==> src/rtl/arduino_frame_pkg.sv <==
`default_nettype none
// ============================================================================
// arduino_frame_pkg: shared state encoding and header field layout for the
// Arduino FIFO frame sequencer.  Revision: 1.0
// ============================================================================
package arduino_frame_pkg;

  typedef enum logic [1:0] {
    S_HUNT    = 2'd0,
    S_COLLECT = 2'd1,
    S_CHECK   = 2'd2,
    S_DELIVER = 2'd3
  } state_t;

  localparam int HDR_BIT = 8;
  localparam int OPC_MSB = 7;
  localparam int OPC_LSB = 3;
  localparam int LEN_MSB = 2;
  localparam int LEN_LSB = 0;

  typedef struct packed {
    logic [OPC_MSB-OPC_LSB:0] opcode;
    logic [LEN_MSB-LEN_LSB:0] len;
  } frame_hdr_t;

  function automatic frame_hdr_t decode_hdr(input logic [8:0] word);
    frame_hdr_t hdr;
    hdr.opcode = word[OPC_MSB:OPC_LSB];
    hdr.len    = word[LEN_MSB:LEN_LSB];
    return hdr;
  endfunction

endpackage
`default_nettype wire

==> src/rtl/arduino_frame_timer.sv <==
`default_nettype none
// ============================================================================
// arduino_frame_timer: inter-word gap counter; tc fires on the cycle the count
// reaches TIMEOUT_CYC-1 while enabled.  Revision: 1.0
// ============================================================================
module arduino_frame_timer #(
  parameter int TIMEOUT_CYC = 5000
) (
  input  logic clk,
  input  logic reset,
  input  logic clear,
  input  logic enable,
  output logic tc
);

  localparam int c_W = (TIMEOUT_CYC > 1) ? $clog2(TIMEOUT_CYC) : 1;
  localparam logic [c_W-1:0] c_LAST = c_W'(TIMEOUT_CYC - 1);

  logic [c_W-1:0] r_count;

  always_ff @(posedge clk) begin
    if (!reset || clear) begin
      r_count <= '0;
    end else if (enable) begin
      r_count <= r_count + c_W'(1);
    end
  end

  assign tc = enable && !clear && (r_count == c_LAST);

endmodule
`default_nettype wire

==> src/rtl/arduino_frame_sequencer.sv <==
`default_nettype none
// ============================================================================
// arduino_frame_sequencer: drains 9-bit words from the Arduino FIFO, assembles
// header+payload frames and offers them on a valid/ready port.
// Optional trailing XOR check word: define FRAME_CHECKSUM_EN.  Revision: 1.0
// ============================================================================
module arduino_frame_sequencer
  import arduino_frame_pkg::*;
#(
  parameter int PAYLOAD_MAX = 4,
  parameter int TIMEOUT_CYC = 5000
) (
  input  logic                     clk_50,
  input  logic                     reset,
  input  logic                     fifo_rdempty,
  input  logic [8:0]               fifo_q,
  output logic                     fifo_rdreq,
  output logic                     frame_valid,
  input  logic                     frame_ready,
  output logic [4:0]               frame_opcode,
  output logic [2:0]               frame_len,
  output logic [8*PAYLOAD_MAX-1:0] frame_payload,
  output logic                     busy,
  output logic                     err_sync,
  output logic                     err_resync,
  output logic                     err_timeout,
  output logic                     err_len,
  output logic                     err_checksum
);

`ifdef FRAME_CHECKSUM_EN
  localparam state_t c_POST_PAYLOAD = S_CHECK;
  localparam logic   c_VALID_AT_END = 1'b0;
`else
  localparam state_t c_POST_PAYLOAD = S_DELIVER;
  localparam logic   c_VALID_AT_END = 1'b1;
`endif

  state_t                   r_state;
  logic                     r_rd_pending;
  logic [2:0]               r_idx;
  logic [4:0]               r_opcode;
  logic [2:0]               r_len;
  logic [8*PAYLOAD_MAX-1:0] r_payload;
  logic                     r_frame_valid;
  logic                     r_err_sync;
  logic                     r_err_resync;
  logic                     r_err_timeout;
  logic                     r_err_len;
`ifdef FRAME_CHECKSUM_EN
  logic [7:0]               r_csum;
  logic                     r_err_checksum;
`endif

  frame_hdr_t w_hdr;
  logic       w_is_hdr;
  logic [7:0] w_byte;
  logic       w_len_ok;
  logic       w_last;
  logic       w_wait_state;
  logic       w_hdr_accept;
  logic       w_timeout;

  assign w_hdr    = decode_hdr(fifo_q);
  assign w_is_hdr = fifo_q[HDR_BIT];
  assign w_byte   = fifo_q[7:0];
  assign w_len_ok = (w_hdr.len <= 3'(PAYLOAD_MAX));
  assign w_last   = (r_idx == (r_len - 3'd1));

`ifdef FRAME_CHECKSUM_EN
  assign w_wait_state = (r_state == S_COLLECT) || (r_state == S_CHECK);
`else
  assign w_wait_state = (r_state == S_COLLECT);
`endif

  // Gated by reset so nothing is popped from the FIFO while held in reset.
  assign fifo_rdreq   = reset && !fifo_rdempty && !r_rd_pending &&
                        ((r_state == S_HUNT) || w_wait_state);
  assign w_hdr_accept = r_rd_pending && w_is_hdr && (r_state != S_DELIVER);

  arduino_frame_timer #(
    .TIMEOUT_CYC(TIMEOUT_CYC)
  ) u_timer (
    .clk    (clk_50),
    .reset  (reset),
    .clear  (r_rd_pending || !w_wait_state),
    .enable (w_wait_state),
    .tc     (w_timeout)
  );

  always_ff @(posedge clk_50) begin
    if (!reset) begin
      r_state       <= S_HUNT;
      r_rd_pending  <= 1'b0;
      r_idx         <= '0;
      r_opcode      <= '0;
      r_len         <= '0;
      r_payload     <= '0;
      r_frame_valid <= 1'b0;
      r_err_sync    <= 1'b0;
      r_err_resync  <= 1'b0;
      r_err_timeout <= 1'b0;
      r_err_len     <= 1'b0;
`ifdef FRAME_CHECKSUM_EN
      r_csum         <= '0;
      r_err_checksum <= 1'b0;
`endif
    end else begin
      r_rd_pending  <= fifo_rdreq;
      r_err_sync    <= 1'b0;
      r_err_resync  <= 1'b0;
      r_err_timeout <= 1'b0;
      r_err_len     <= 1'b0;
`ifdef FRAME_CHECKSUM_EN
      r_err_checksum <= 1'b0;
`endif
      // A header always restarts framing, abandoning any partial frame.
      if (w_hdr_accept) begin
        r_err_resync <= (r_state != S_HUNT);
        if (w_len_ok) begin
          r_opcode  <= w_hdr.opcode;
          r_len     <= w_hdr.len;
          r_idx     <= '0;
          r_payload <= '0;
`ifdef FRAME_CHECKSUM_EN
          r_csum    <= w_byte;
`endif
          if (w_hdr.len == 3'd0) begin
            r_state       <= c_POST_PAYLOAD;
            r_frame_valid <= c_VALID_AT_END;
          end else begin
            r_state <= S_COLLECT;
          end
        end else begin
          r_err_len <= 1'b1;
          r_state   <= S_HUNT;
        end
      end else begin
        case (r_state)
          S_HUNT: begin
            if (r_rd_pending) r_err_sync <= 1'b1;
          end
          S_COLLECT: begin
            if (r_rd_pending) begin
              for (int i = 0; i < PAYLOAD_MAX; i++) begin
                if (r_idx == 3'(i)) r_payload[8*i +: 8] <= w_byte;
              end
              r_idx <= r_idx + 3'd1;
`ifdef FRAME_CHECKSUM_EN
              r_csum <= r_csum ^ w_byte;
`endif
              if (w_last) begin
                r_state       <= c_POST_PAYLOAD;
                r_frame_valid <= c_VALID_AT_END;
              end
            end else if (w_timeout) begin
              r_err_timeout <= 1'b1;
              r_state       <= S_HUNT;
            end
          end
`ifdef FRAME_CHECKSUM_EN
          S_CHECK: begin
            if (r_rd_pending) begin
              if (w_byte == r_csum) begin
                r_state       <= S_DELIVER;
                r_frame_valid <= 1'b1;
              end else begin
                r_err_checksum <= 1'b1;
                r_state        <= S_HUNT;
              end
            end else if (w_timeout) begin
              r_err_timeout <= 1'b1;
              r_state       <= S_HUNT;
            end
          end
`endif
          S_DELIVER: begin
            if (frame_ready) begin
              r_frame_valid <= 1'b0;
              r_state       <= S_HUNT;
            end
          end
          default: r_state <= S_HUNT;
        endcase
      end
    end
  end

  assign frame_valid   = r_frame_valid;
  assign frame_opcode  = r_opcode;
  assign frame_len     = r_len;
  assign frame_payload = r_payload;
  assign busy          = (r_state != S_HUNT);
  assign err_sync      = r_err_sync;
  assign err_resync    = r_err_resync;
  assign err_timeout   = r_err_timeout;
  assign err_len       = r_err_len;
`ifdef FRAME_CHECKSUM_EN
  assign err_checksum  = r_err_checksum;
`else
  assign err_checksum  = 1'b0;
`endif

endmodule
`default_nettype wire
==> config.mk <==
export PLATFORM = asap7
export DESIGN_NAME = arduino_frame_sequencer
export DESIGN_NICKNAME = d
export VERILOG_FILES = /design/src/rtl/arduino_frame_pkg.sv /design/src/rtl/arduino_frame_timer.sv /design/src/rtl/arduino_frame_sequencer.sv
export SDC_FILE = /design/constraint.sdc
export NUM_CORES = 1
export LEC_CHECK = 0
export BUFFER_PORTS_ARGS = -buffer_cell BUFx2_ASAP7_75t_R
export CAP_MARGIN = 20
export CORE_MARGIN = 2
export CORE_UTILIZATION = 63
export CORNER = TC
export CTS_BUF_LIST = BUFx8_ASAP7_75t_R
export CTS_CLUSTER_SIZE = 30
export DETAILED_ROUTE_END_ITERATION = 16
export GPL_TIMING_DRIVEN = 1
export PLACE_DENSITY = 0.89
export SYNTH_ARGS = -nofsm -noshare
export SYNTH_HDL_FRONTEND = slang
export SYNTH_SLANG_ARGS = --single-unit
==> constraint.sdc <==
# times in ps, capacitances in fF
create_clock -name clk_50 -period 1010 [get_ports clk_50]
set_clock_uncertainty 5 [all_clocks]
set_input_delay 252.5 -clock clk_50 [delete_from_list [all_inputs] [get_ports clk_50]]
set_output_delay 252.5 -clock clk_50 [all_outputs]
set_load 0.5 [all_outputs]
==> impl_metrics.toml, run 1 <==
[synth]
synth_xor_area_share_pct = 2.88
synth_cell_types = 27
synthTopCellsByArea = "DFFHQNx1 41%, OA21x2 11%, AND3x1 9.3%"
synth-seq-cells = 64
synth_commonest_cells = "64 x DFFHQNx1, 55 x INVx1, 48 x AND3x1"
yosys_warnings = 1
synthSimpleGateAreaFrac_pct = 28.6
yosys.area.top_type = "DFFHQNx1"
syn_nets = 384
syn_area_sq_um = 45.0
ys_seq_area_share_pct = 41.4
syn_area_per_cell_sq_um = 0.121
yosysMostFrequentCell = "DFFHQNx1"
synth-adder-area-share_pct = 0
synthFlopType = "DFFHQNx1"
synth_top_area_share_pct = 41.4
synth-compound-area-share_pct = 17.4
async_flop_share_pct = 0
netlist_instances = 371
synth_comb_area_leader = "simple AND/OR/NAND/NOR gates"

[die]
fp.dieW_um = 12.5
boundaryPins = 61
num_rows = 30
fp.dieH_um = 12.5
die_area_sq_um = 155
start_util_pct = 66.4
fp.coreArea_sq_um = 67.8

[placed_design]
pre_cts_ws_ps = 351
hpwl_um = 636
place_congestion = 0.531
port_buffers = 59

[clocking]
clk_pin_slew_worst_paths_ps = 14
cts_num_sinks = 64
postCtsSetupRepairBufs = 0
cts_tree = "done"
cts_hold_buf = 0
numCtsBuffers = 9
cts_resized = 0
clockRootBuffer = "BUFx8"
cts.path.max_buffers = 2
htree_levels = 3
clkLatencyLatePin_ps = 52

[power_and_ir_drop]
switchingPower_mw = 0.0499
p_comb_share_pct = 17.5
p_leak_nw = 51.0
p_seq_share_pct = 46.6
internal_power_mw = 0.141
vdd_ir_drop_max_v = 0.00137
clkPwrFrac_pct = 35.8
cellPowerDensity_nw_per_um2 = 3700
switching_share_pct = 26.1

[routing]
vias = 3185
vias_per_cell = 6.61
antenna_left = 0
dr.pass1.iters = 4
routedWlPerCell_um = 1.78
wirelength_um = 859
drc = 0
drtIter0Drc = 136

[timing]
fmax_mhz = 1530
max-slew-margin-rel_pct = 43.1
worst_slack_ps = 355
finalSetupViolations = 0
fin_crit_sh_pct = 64.8
finalSetupTns_ps = 0
rsz0062_at_grt = "no"
drv_slew = 0
hold_viol_final = 0
worst_slew_pin_slew_ps = 182
final.min_clock_period_ps = 655

[setup_path]
critical_path_class = "primary input to output pin"
required_ps = 753
crit_arrival_ps = 397
crit_buf_inv = 2
path_cells = "BUFx2, AND4x1, BUFx2"
cp-end-kind = "output pin"
cp_slowest_cell = "BUFx2"
cpMostUsedCell = "BUFx2"
slowest_delay_ps = 73
cp_max_fo = 51
start_kind = "primary input"
r2r_slack_ps = 587
cpLargestDelayFamily = "buffers and inverters"

[global_route]
grtUsageTotal_pct = 6.68
grt_max_degree = 52
overflow = 0
grt_pass1_wl_um = 1350
grt_pass1_vias = 2875

[layout]
finalNetCount = 430
area_delta_synth_final_pct = 14.7
utilization_pct = 76.2
antenna-diode-count = 0
post_route_cells_drive_above_1_share_pct = 35.8

[outcome]
status = "finished clean"

[min_path]
hold_class = "flip-flop to flip-flop"

[flow_run]
drv_cap = 0
## metrics by stage
stage	power, mW	area [sq um]	hold slack [ps]	std cells
final	0.191	51.6	63.3	482
after CTS	0.191	51.6	63.8	482
after detailed placement	0.125	49.3	63.4	466
after global routing	0.196	51.6	65.4	482
after global placement	0.124	49.3	61.7	466
after floorplan	0.118	45.0	60.3	371
## placed cells by master, fill, tap and decap left out, types with 2 or more instances in the layout
master     n
AOI211x1   2
OAI21x1    3
BUFx2     59
AND3x1    48
OR4x1      6
OR2x2      4
INVx3      2
OR5x1      4
AND2x2     7
NAND2x1   18
XNOR2x2    4
BUFx8     12
INVx1     57
AO21x1     9
AND4x1     5
AOI21x1    2
OR3x1      7
OA211x2   10
OA21x2    47
DFFHQNx1  64
NOR2x1    42
XOR2x2     3
## worst reg2reg max path, delay by kind of cell (launching register included)
| kind | cells | stage delay, ps |
|---|---|---|
| compound gates | 2 | 101 |
| buf+inv | 1 | 45 |
| flops | 1 | 93 |
| simple gates | 4 | 167 |
## sequential cells by signal, indices dropped and copies added (netlist names)
register and flops:
frame_payload 32, u_timer.r_count 13, frame_opcode 5, frame_len 3
r_idx 3, r_state 2, err_len 1, err_resync 1
err_sync 1, err_timeout 1, frame_valid 1, r_rd_pending 1
## layer usage
| layer | GRT usage [%] | vias to the layer above | wire length (um) | share of wire [%] |
|---|---|---|---|---|
| M1 | - | 1304 | - | - |
| M5 | 2.23 | 0 | 28 | 3.3 |
| M6 | 0 | 0 | 0 | 0 |
| M4 | 2.69 | 35 | 92 | 11 |
| M2 | 14.4 | 1657 | 329 | 38 |
| M3 | 13.2 | 189 | 408 | 47 |
| M7 | 0 | - | 0 | 0 |
## worst paths after layout
| check | cells past startpoint | end | from |
|---|---|---|---|
| setup reg to reg | 7 | frame_payload[22]$_SDFFE_PN0P_ | r_state[1]$_SDFFE_PN0P_ |
| hold / removal | 2 | u_timer.r_count[12]$_SDFFE_PP0P_ | u_timer.r_count[12]$_SDFFE_PP0P_ |
| hold reg to reg | 2 | u_timer.r_count[12]$_SDFFE_PP0P_ | u_timer.r_count[12]$_SDFFE_PP0P_ |
| setup / recovery | 3 | fifo_rdreq | reset |
## cells by family (layout without fill, tap and decap cells)
kind of cell,after synthesis,count (layout)
xor+xnor,8,8
simple gates,143,143
other cells,1,1
compound gates,74,74
buf+inv,81,132
flops,64,64
## power groups by stage
stage | Combinational (mW) | Sequential, mW | Clock (mW)
after floorplan | 0.0300 | 0.0882 | 0
after global placement | 0.0330 | 0.0913 | 0
after CTS | 0.0336 | 0.0891 | 0.0686
final | 0.0335 | 0.0891 | 0.0685
after global routing | 0.0354 | 0.0893 | 0.0713
after detailed placement | 0.0335 | 0.0913 | 0
## layout make-up
| class | count | area, sq um |
|---|---|---|
| clock buffers | 12 | 2.10 |
| clock inverters | 4 | 0.233 |
| fillers | 343 | 16.2 |
| inverters | 56 | 2.46 |
| multi-input cells | 225 | 22.0 |
| flip-flops and latches | 64 | 18.7 |
| well taps | 60 | 1.75 |
| tie cells | 1 | 0.0437 |
| repair buffers | 60 | 4.39 |
Power figures use the tool's default switching activity.
==> inputs of run 2 (changes only) <==
--- a/config.mk
+++ b/config.mk
@@ -8,13 +8,13 @@
 export BUFFER_PORTS_ARGS = -buffer_cell BUFx2_ASAP7_75t_R
 export CAP_MARGIN = 20
 export CORE_MARGIN = 2
-export CORE_UTILIZATION = 63
+export CORE_UTILIZATION = 58
 export CORNER = TC
 export CTS_BUF_LIST = BUFx8_ASAP7_75t_R
 export CTS_CLUSTER_SIZE = 30
 export DETAILED_ROUTE_END_ITERATION = 16
 export GPL_TIMING_DRIVEN = 1
-export PLACE_DENSITY = 0.89
+export PLACE_DENSITY = 0.83
 export SYNTH_ARGS = -nofsm -noshare
 export SYNTH_HDL_FRONTEND = slang
 export SYNTH_SLANG_ARGS = --single-unit
==> constraint.sdc (replaced) <==
# times in ps, capacitances in fF
create_clock -name clk_50 -period 683 [get_ports clk_50]
set_clock_uncertainty 5 [all_clocks]
set_input_delay 170.75 -clock clk_50 [delete_from_list [all_inputs] [get_ports clk_50]]
set_output_delay 170.75 -clock clk_50 [all_outputs]
set_load 0.5 [all_outputs]
==> impl_metrics.toml, run 2 (synthesis gave the netlist of run 1 again) <==
[power_and_ir_drop]
switchingPower_mw = 0.0791
internal_power_mw = 0.197
switching_share_pct = 28.7
cellPowerDensity_nw_per_um2 = 5350
p_leak_nw = 50.8
vdd_ir_drop_max_v = 0.00187
p_comb_share_pct = 18.0
p_seq_share_pct = 47.6
clkPwrFrac_pct = 34.4

[setup_path]
crit_arrival_ps = 503
crit_end = "frame_payload[3]$_SDFFE_PN0P_"
cpLargestDelayFamily = "simple AND/OR/NAND/NOR gates"
crit_path_start = "fifo_q[8]"
crit_buf_inv = 3
cp.depth = 8
r2r_cells = 7
slowest_delay_ps = 81
required_ps = 717
r2r_slack_ps = 243
start_kind = "primary input"
cp_slowest_cell = "OR3x1"
cp_max_fo = 22
reg2reg_to = "frame_payload[3]$_SDFFE_PN0P_"
critical_path_class = "primary input to flip-flop"
rr_startpoint = "r_state[1]$_SDFFE_PN0P_"
cp-end-kind = "flip-flop"
path_cells = "BUFx2, INVx1, OR3x1, BUFx3, OAI21x1, AO21x1, AND3x1, OA21x2"

[die]
fp.dieH_um = 12.8
start_util_pct = 59.6
fp.dieW_um = 12.8
die_area_sq_um = 164
boundaryPins = 61
fp.coreArea_sq_um = 75.6
num_rows = 32

[flow_run]
drv_cap = 0

[routing]
drc = 0
drtIter0Drc = 154
dr.pass1.iters = 3
routedWlPerCell_um = 1.79
routed-wl-m3_um = 408
wl_m2_um = 347
antenna_left = 0
wirelength_um = 872
vias_per_cell = 6.50
vias = 3167
dr_wl_m4_um = 81

[placed_design]
hpwl_um = 650
port_buffers = 59
place_congestion = 0.536
place_inst = 471

[timing]
rsz0062_at_grt = "no"
max-slew-margin-rel_pct = 54.9
finalSetupViolations = 0
worst_slew_pin_slew_ps = 144
hold_viol_final = 0
fin_crit_sh_pct = 68.7
final.min_clock_period_ps = 469
finalSetupTns_ps = 0
drv_slew = 0
fmax_mhz = 2130

[layout]
largest_reg_flops = 32
finalNetCount = 431
fillers = 414
final_common_cell = "DFFHQNx1"
antenna-diode-count = 0
final_cell_mix = "64 x DFFHQNx1, 59 x BUFx2, 55 x INVx1, 48 x AND3x1, 47 x OA21x2"
fin_cells = 487
area_delta_synth_final_pct = 14.7
post_route_cells_drive_above_1_share_pct = 36.4

[clocking]
clkLatencyLatePin_ps = 53
cts_num_sinks = 64
numCtsBuffers = 9
clockRootBuffer = "BUFx8"
clk_pin_slew_worst_paths_ps = 15
cts_hold_buf = 0
cts_tree = "done"
cts_resized = 0
cts.path.max_buffers = 2
postCtsSetupRepairBufs = 0
htree_levels = 3

[global_route]
overflow = 0
grt_pass1_vias = 2986
grtUsageTotal_pct = 6.63
grt_max_degree = 51
grt_pass1_wl_um = 1420

[min_path]
holdCritStartpoint = "u_timer.r_count[7]$_SDFFE_PP0P_"
hold_class = "flip-flop to flip-flop"

[outcome]
status = "finished clean"
==> run 2: cell count changes in the layout (fill, tap and decap cells not counted), sizes merged <==
| cell | delta |
|---|---|
| INV | +3 |
| BUF | -2 |
==> run 2: worst register-to-register path, stage by stage (launching register included) <==
cell      delay (ps)
DFFHQNx1          93
NOR2x1            35
OR3x1             84
BUFx3             57
OAI21x1           14
AO21x1            75
AND3x1            41
OA21x2            22
==> run 2: stage by stage <==
step                power, mW  cell area [sq um]  utilization [%]  setup WS [ps]  hold slack (ps)
floorplan               0.175               45.0                -            275             60.3
global placement        0.184               49.5             65.5            167             62.9
detailed placement      0.185               49.5             65.5            158             63.0
CTS                     0.277               51.7             68.3            218             63.5
global route            0.284               51.7             68.3            203             67.1
finish                  0.276               51.7             68.3            214             63.4
==> run 2: power groups by stage <==
stage | logic (mW) | registers [mW] | clock network, mW
5_1_grt | 0.0525 | 0.132 | 0.0996
4_1_cts | 0.0501 | 0.131 | 0.0958
2_1_floorplan | 0.0443 | 0.130 | 0
3_5_place_dp | 0.0496 | 0.135 | 0
6_report | 0.0498 | 0.131 | 0.0949
3_3_place_gp | 0.0491 | 0.135 | 0
==> run 2: worst min path at each step <==
stage	end	slack, ps	depth (start not counted)
3_3_place_gp	u_timer.r_count[12]$_SDFFE_PP0P_	63	2
4_1_cts	u_timer.r_count[7]$_SDFFE_PP0P_	64	2
3_5_place_dp	u_timer.r_count[12]$_SDFFE_PP0P_	63	2
6_report	u_timer.r_count[7]$_SDFFE_PP0P_	63	2
2_1_floorplan	u_timer.r_count[12]$_SDFFE_PP0P_	60	2
5_1_grt	u_timer.r_count[12]$_SDFFE_PP0P_	67	2
==> run 2: cell type report <==
cell class | instances | area, sq um | share of cell area [%]
clock buffers | 9 | 1.57 | 3.05
clock inverters | 7 | 0.569 | 1.10
inverters | 56 | 2.46 | 4.77
multi-input cells | 225 | 22.0 | 42.6
flip-flops and latches | 64 | 18.7 | 36.1
well taps | 64 | 1.87 | 3.61
tie cells | 1 | 0.0437 | 0.0847
repair buffers | 61 | 4.48 | 8.66
==> run 2: per-layer routing <==
layer	global-route usage, %	share of wire [%]	up-vias
M3	12.8	47	179
M5	2.77	4.0	2
M1	-	-	1305
M4	2.39	9.3	40
M7	0	0	-
M6	0	0	0
M2	14.3	40	1641
==> inputs of run 3 (changes only) <==
==> constraint.sdc (replaced) <==
# times in ps, capacitances in fF
create_clock -name clk_50 -period 450 [get_ports clk_50]
set_clock_uncertainty 5 [all_clocks]
set_input_delay 112.5 -clock clk_50 [delete_from_list [all_inputs] [get_ports clk_50]]
set_output_delay 112.5 -clock clk_50 [all_outputs]
set_load 0.5 [all_outputs]
==> impl_metrics.toml, run 3 (synthesis gave the netlist of run 1 again) <==
[power_and_ir_drop]
switchingPower_mw = 0.116
p_seq_share_pct = 46.1
cellPowerDensity_nw_per_um2 = 8190
clkPwrFrac_pct = 35.2
p_total_mw = 0.429
p_comb_share_pct = 18.7
vdd_ir_drop_max_v = 0.00239
internal_power_mw = 0.313
p_leak_nw = 52.3
switching_share_pct = 27.0

[timing]
drv_slew = 0
final.min_clock_period_ps = 379
max-slew-margin-rel_pct = 59.6
hold_viol_final = 0
worst_slew_pin_slew_ps = 129
finalSetupViolations = 0
fmax_mhz = 2640
worst_slack_ps = 70.7
fin_crit_sh_pct = 84.3
finalSetupTns_ps = 0
rsz0062_at_grt = "no"

[clocking]
cts_num_sinks = 64
clockRootBuffer = "BUFx8"
clk_pin_slew_worst_paths_ps = 14
postCtsSetupRepairBufs = 0
numCtsBuffers = 9
cts_tree = "done"
cts_resized = 0
htree_levels = 3
cts_hold_buf = 0
clkLatencyLatePin_ps = 53
cts.path.max_buffers = 2

[min_path]
hold_class = "flip-flop to flip-flop"

[setup_path]
crit_buf_inv = 2
start_kind = "flip-flop"
critical_path_class = "flip-flop to flip-flop"
path_cells = "BUFx3, NOR2x1, OR3x1, NOR2x1, AO21x1, BUFx3, NOR2x1, OA21x2"
cpMostUsedCell = "NOR2x1"
required_ps = 493
slowest_delay_ps = 78
crit_arrival_ps = 422
cp-end-kind = "flip-flop"
cp_max_fo = 15
cp_slowest_cell = "DFFHQNx1"
cpLargestDelayFamily = "simple AND/OR/NAND/NOR gates"

[global_route]
use_m2_pct = 15.1
use_m4_pct = 2.63
grt_pass1_wl_um = 1400
grt_max_degree = 51
grtUsageTotal_pct = 6.45
grt_pass1_vias = 2953
overflow = 0
grtUsagem3_pct = 11.8
top_usage_layer = "M2"

[layout]
final_common_cell = "DFFHQNx1"
post_route_cells_drive_above_1_share_pct = 37.4
largest_reg_flops = 32
finalNetCount = 438
antenna-diode-count = 0
area_delta_synth_final_pct = 16.4
utilization_pct = 69.3
final_cell_mix = "64 x DFFHQNx1, 59 x BUFx2, 55 x INVx1, 48 x AND3x1, 47 x OA21x2"

[routing]
drtIter0Drc = 190
wirelength_um = 865
vias = 3187
routedWlPerCell_um = 1.75
antenna_left = 0
dr.pass1.iters = 4
vias_per_cell = 6.45
drc = 0

[flow_run]
drv_cap = 0

[placed_design]
hpwl_um = 640
place_congestion = 0.523
pre_cts_ws_ps = 57.6
port_buffers = 59

[die]
num_rows = 32
die_area_sq_um = 164
fp.coreArea_sq_um = 75.6
boundaryPins = 61
start_util_pct = 59.6
fp.dieH_um = 12.8
fp.dieW_um = 12.8

[outcome]
status = "finished clean"
-- run 3: power by group through the flow --
stage	logic (mW)	clock network, mW	registers [mW]
after detailed placement	0.0805	0	0.203
after global placement	0.0796	0	0.203
after global routing	0.0848	0.159	0.199
final	0.0801	0.151	0.198
after floorplan	0.0673	0	0.198
after CTS	0.0807	0.152	0.198
-- run 3: final timing paths --
check / from / endpoint / slack (ps) / cells after the start
hold / removal: u_timer.r_count[12]$_SDFFE_PP0P_ / u_timer.r_count[12]$_SDFFE_PP0P_ / 64 / 2
setup reg to reg: r_state[1]$_SDFFE_PN0P_ / frame_payload[19]$_SDFFE_PN0P_ / 71 / 8
setup / recovery: r_state[1]$_SDFFE_PN0P_ / frame_payload[19]$_SDFFE_PN0P_ / 71 / 8
hold reg to reg: u_timer.r_count[12]$_SDFFE_PP0P_ / u_timer.r_count[12]$_SDFFE_PP0P_ / 64 / 2
-- run 3: tightest hold or removal path, stage by stage, from the launching register on --
cell	delay, ps
DFFHQNx1	55
XNOR2x1	19
NOR2x2	8
-- run 3: metal layers --
| layer | vias up | routed length (um) |
|---|---|---|
| M6 | 0 | 0 |
| M7 | - | 0 |
| M1 | 1320 | - |
| M4 | 36 | 85 |
| M5 | 0 | 25 |
| M2 | 1637 | 359 |
| M3 | 194 | 395 |
-- run 3: final cells by class --
type | instances | area (sq um)
sequential | 64 | 18.7
clock inverter | 5 | 0.365
fill | 429 | 23.2
inverter | 56 | 2.46
timing repair buffer | 68 | 5.09
tie | 1 | 0.0437
clock buffer | 11 | 1.92
tap | 64 | 1.87
multi-input combinational | 225 | 22.0
-- run 3: metrics by stage --
step	hold slack, ps	area, sq um	instances
after floorplan	60.3	45.0	371
after global placement	63.0	50.1	478
after detailed placement	63.2	50.1	478
after CTS	64.1	52.4	494
after global routing	66.1	52.4	494
final	63.5	52.4	494
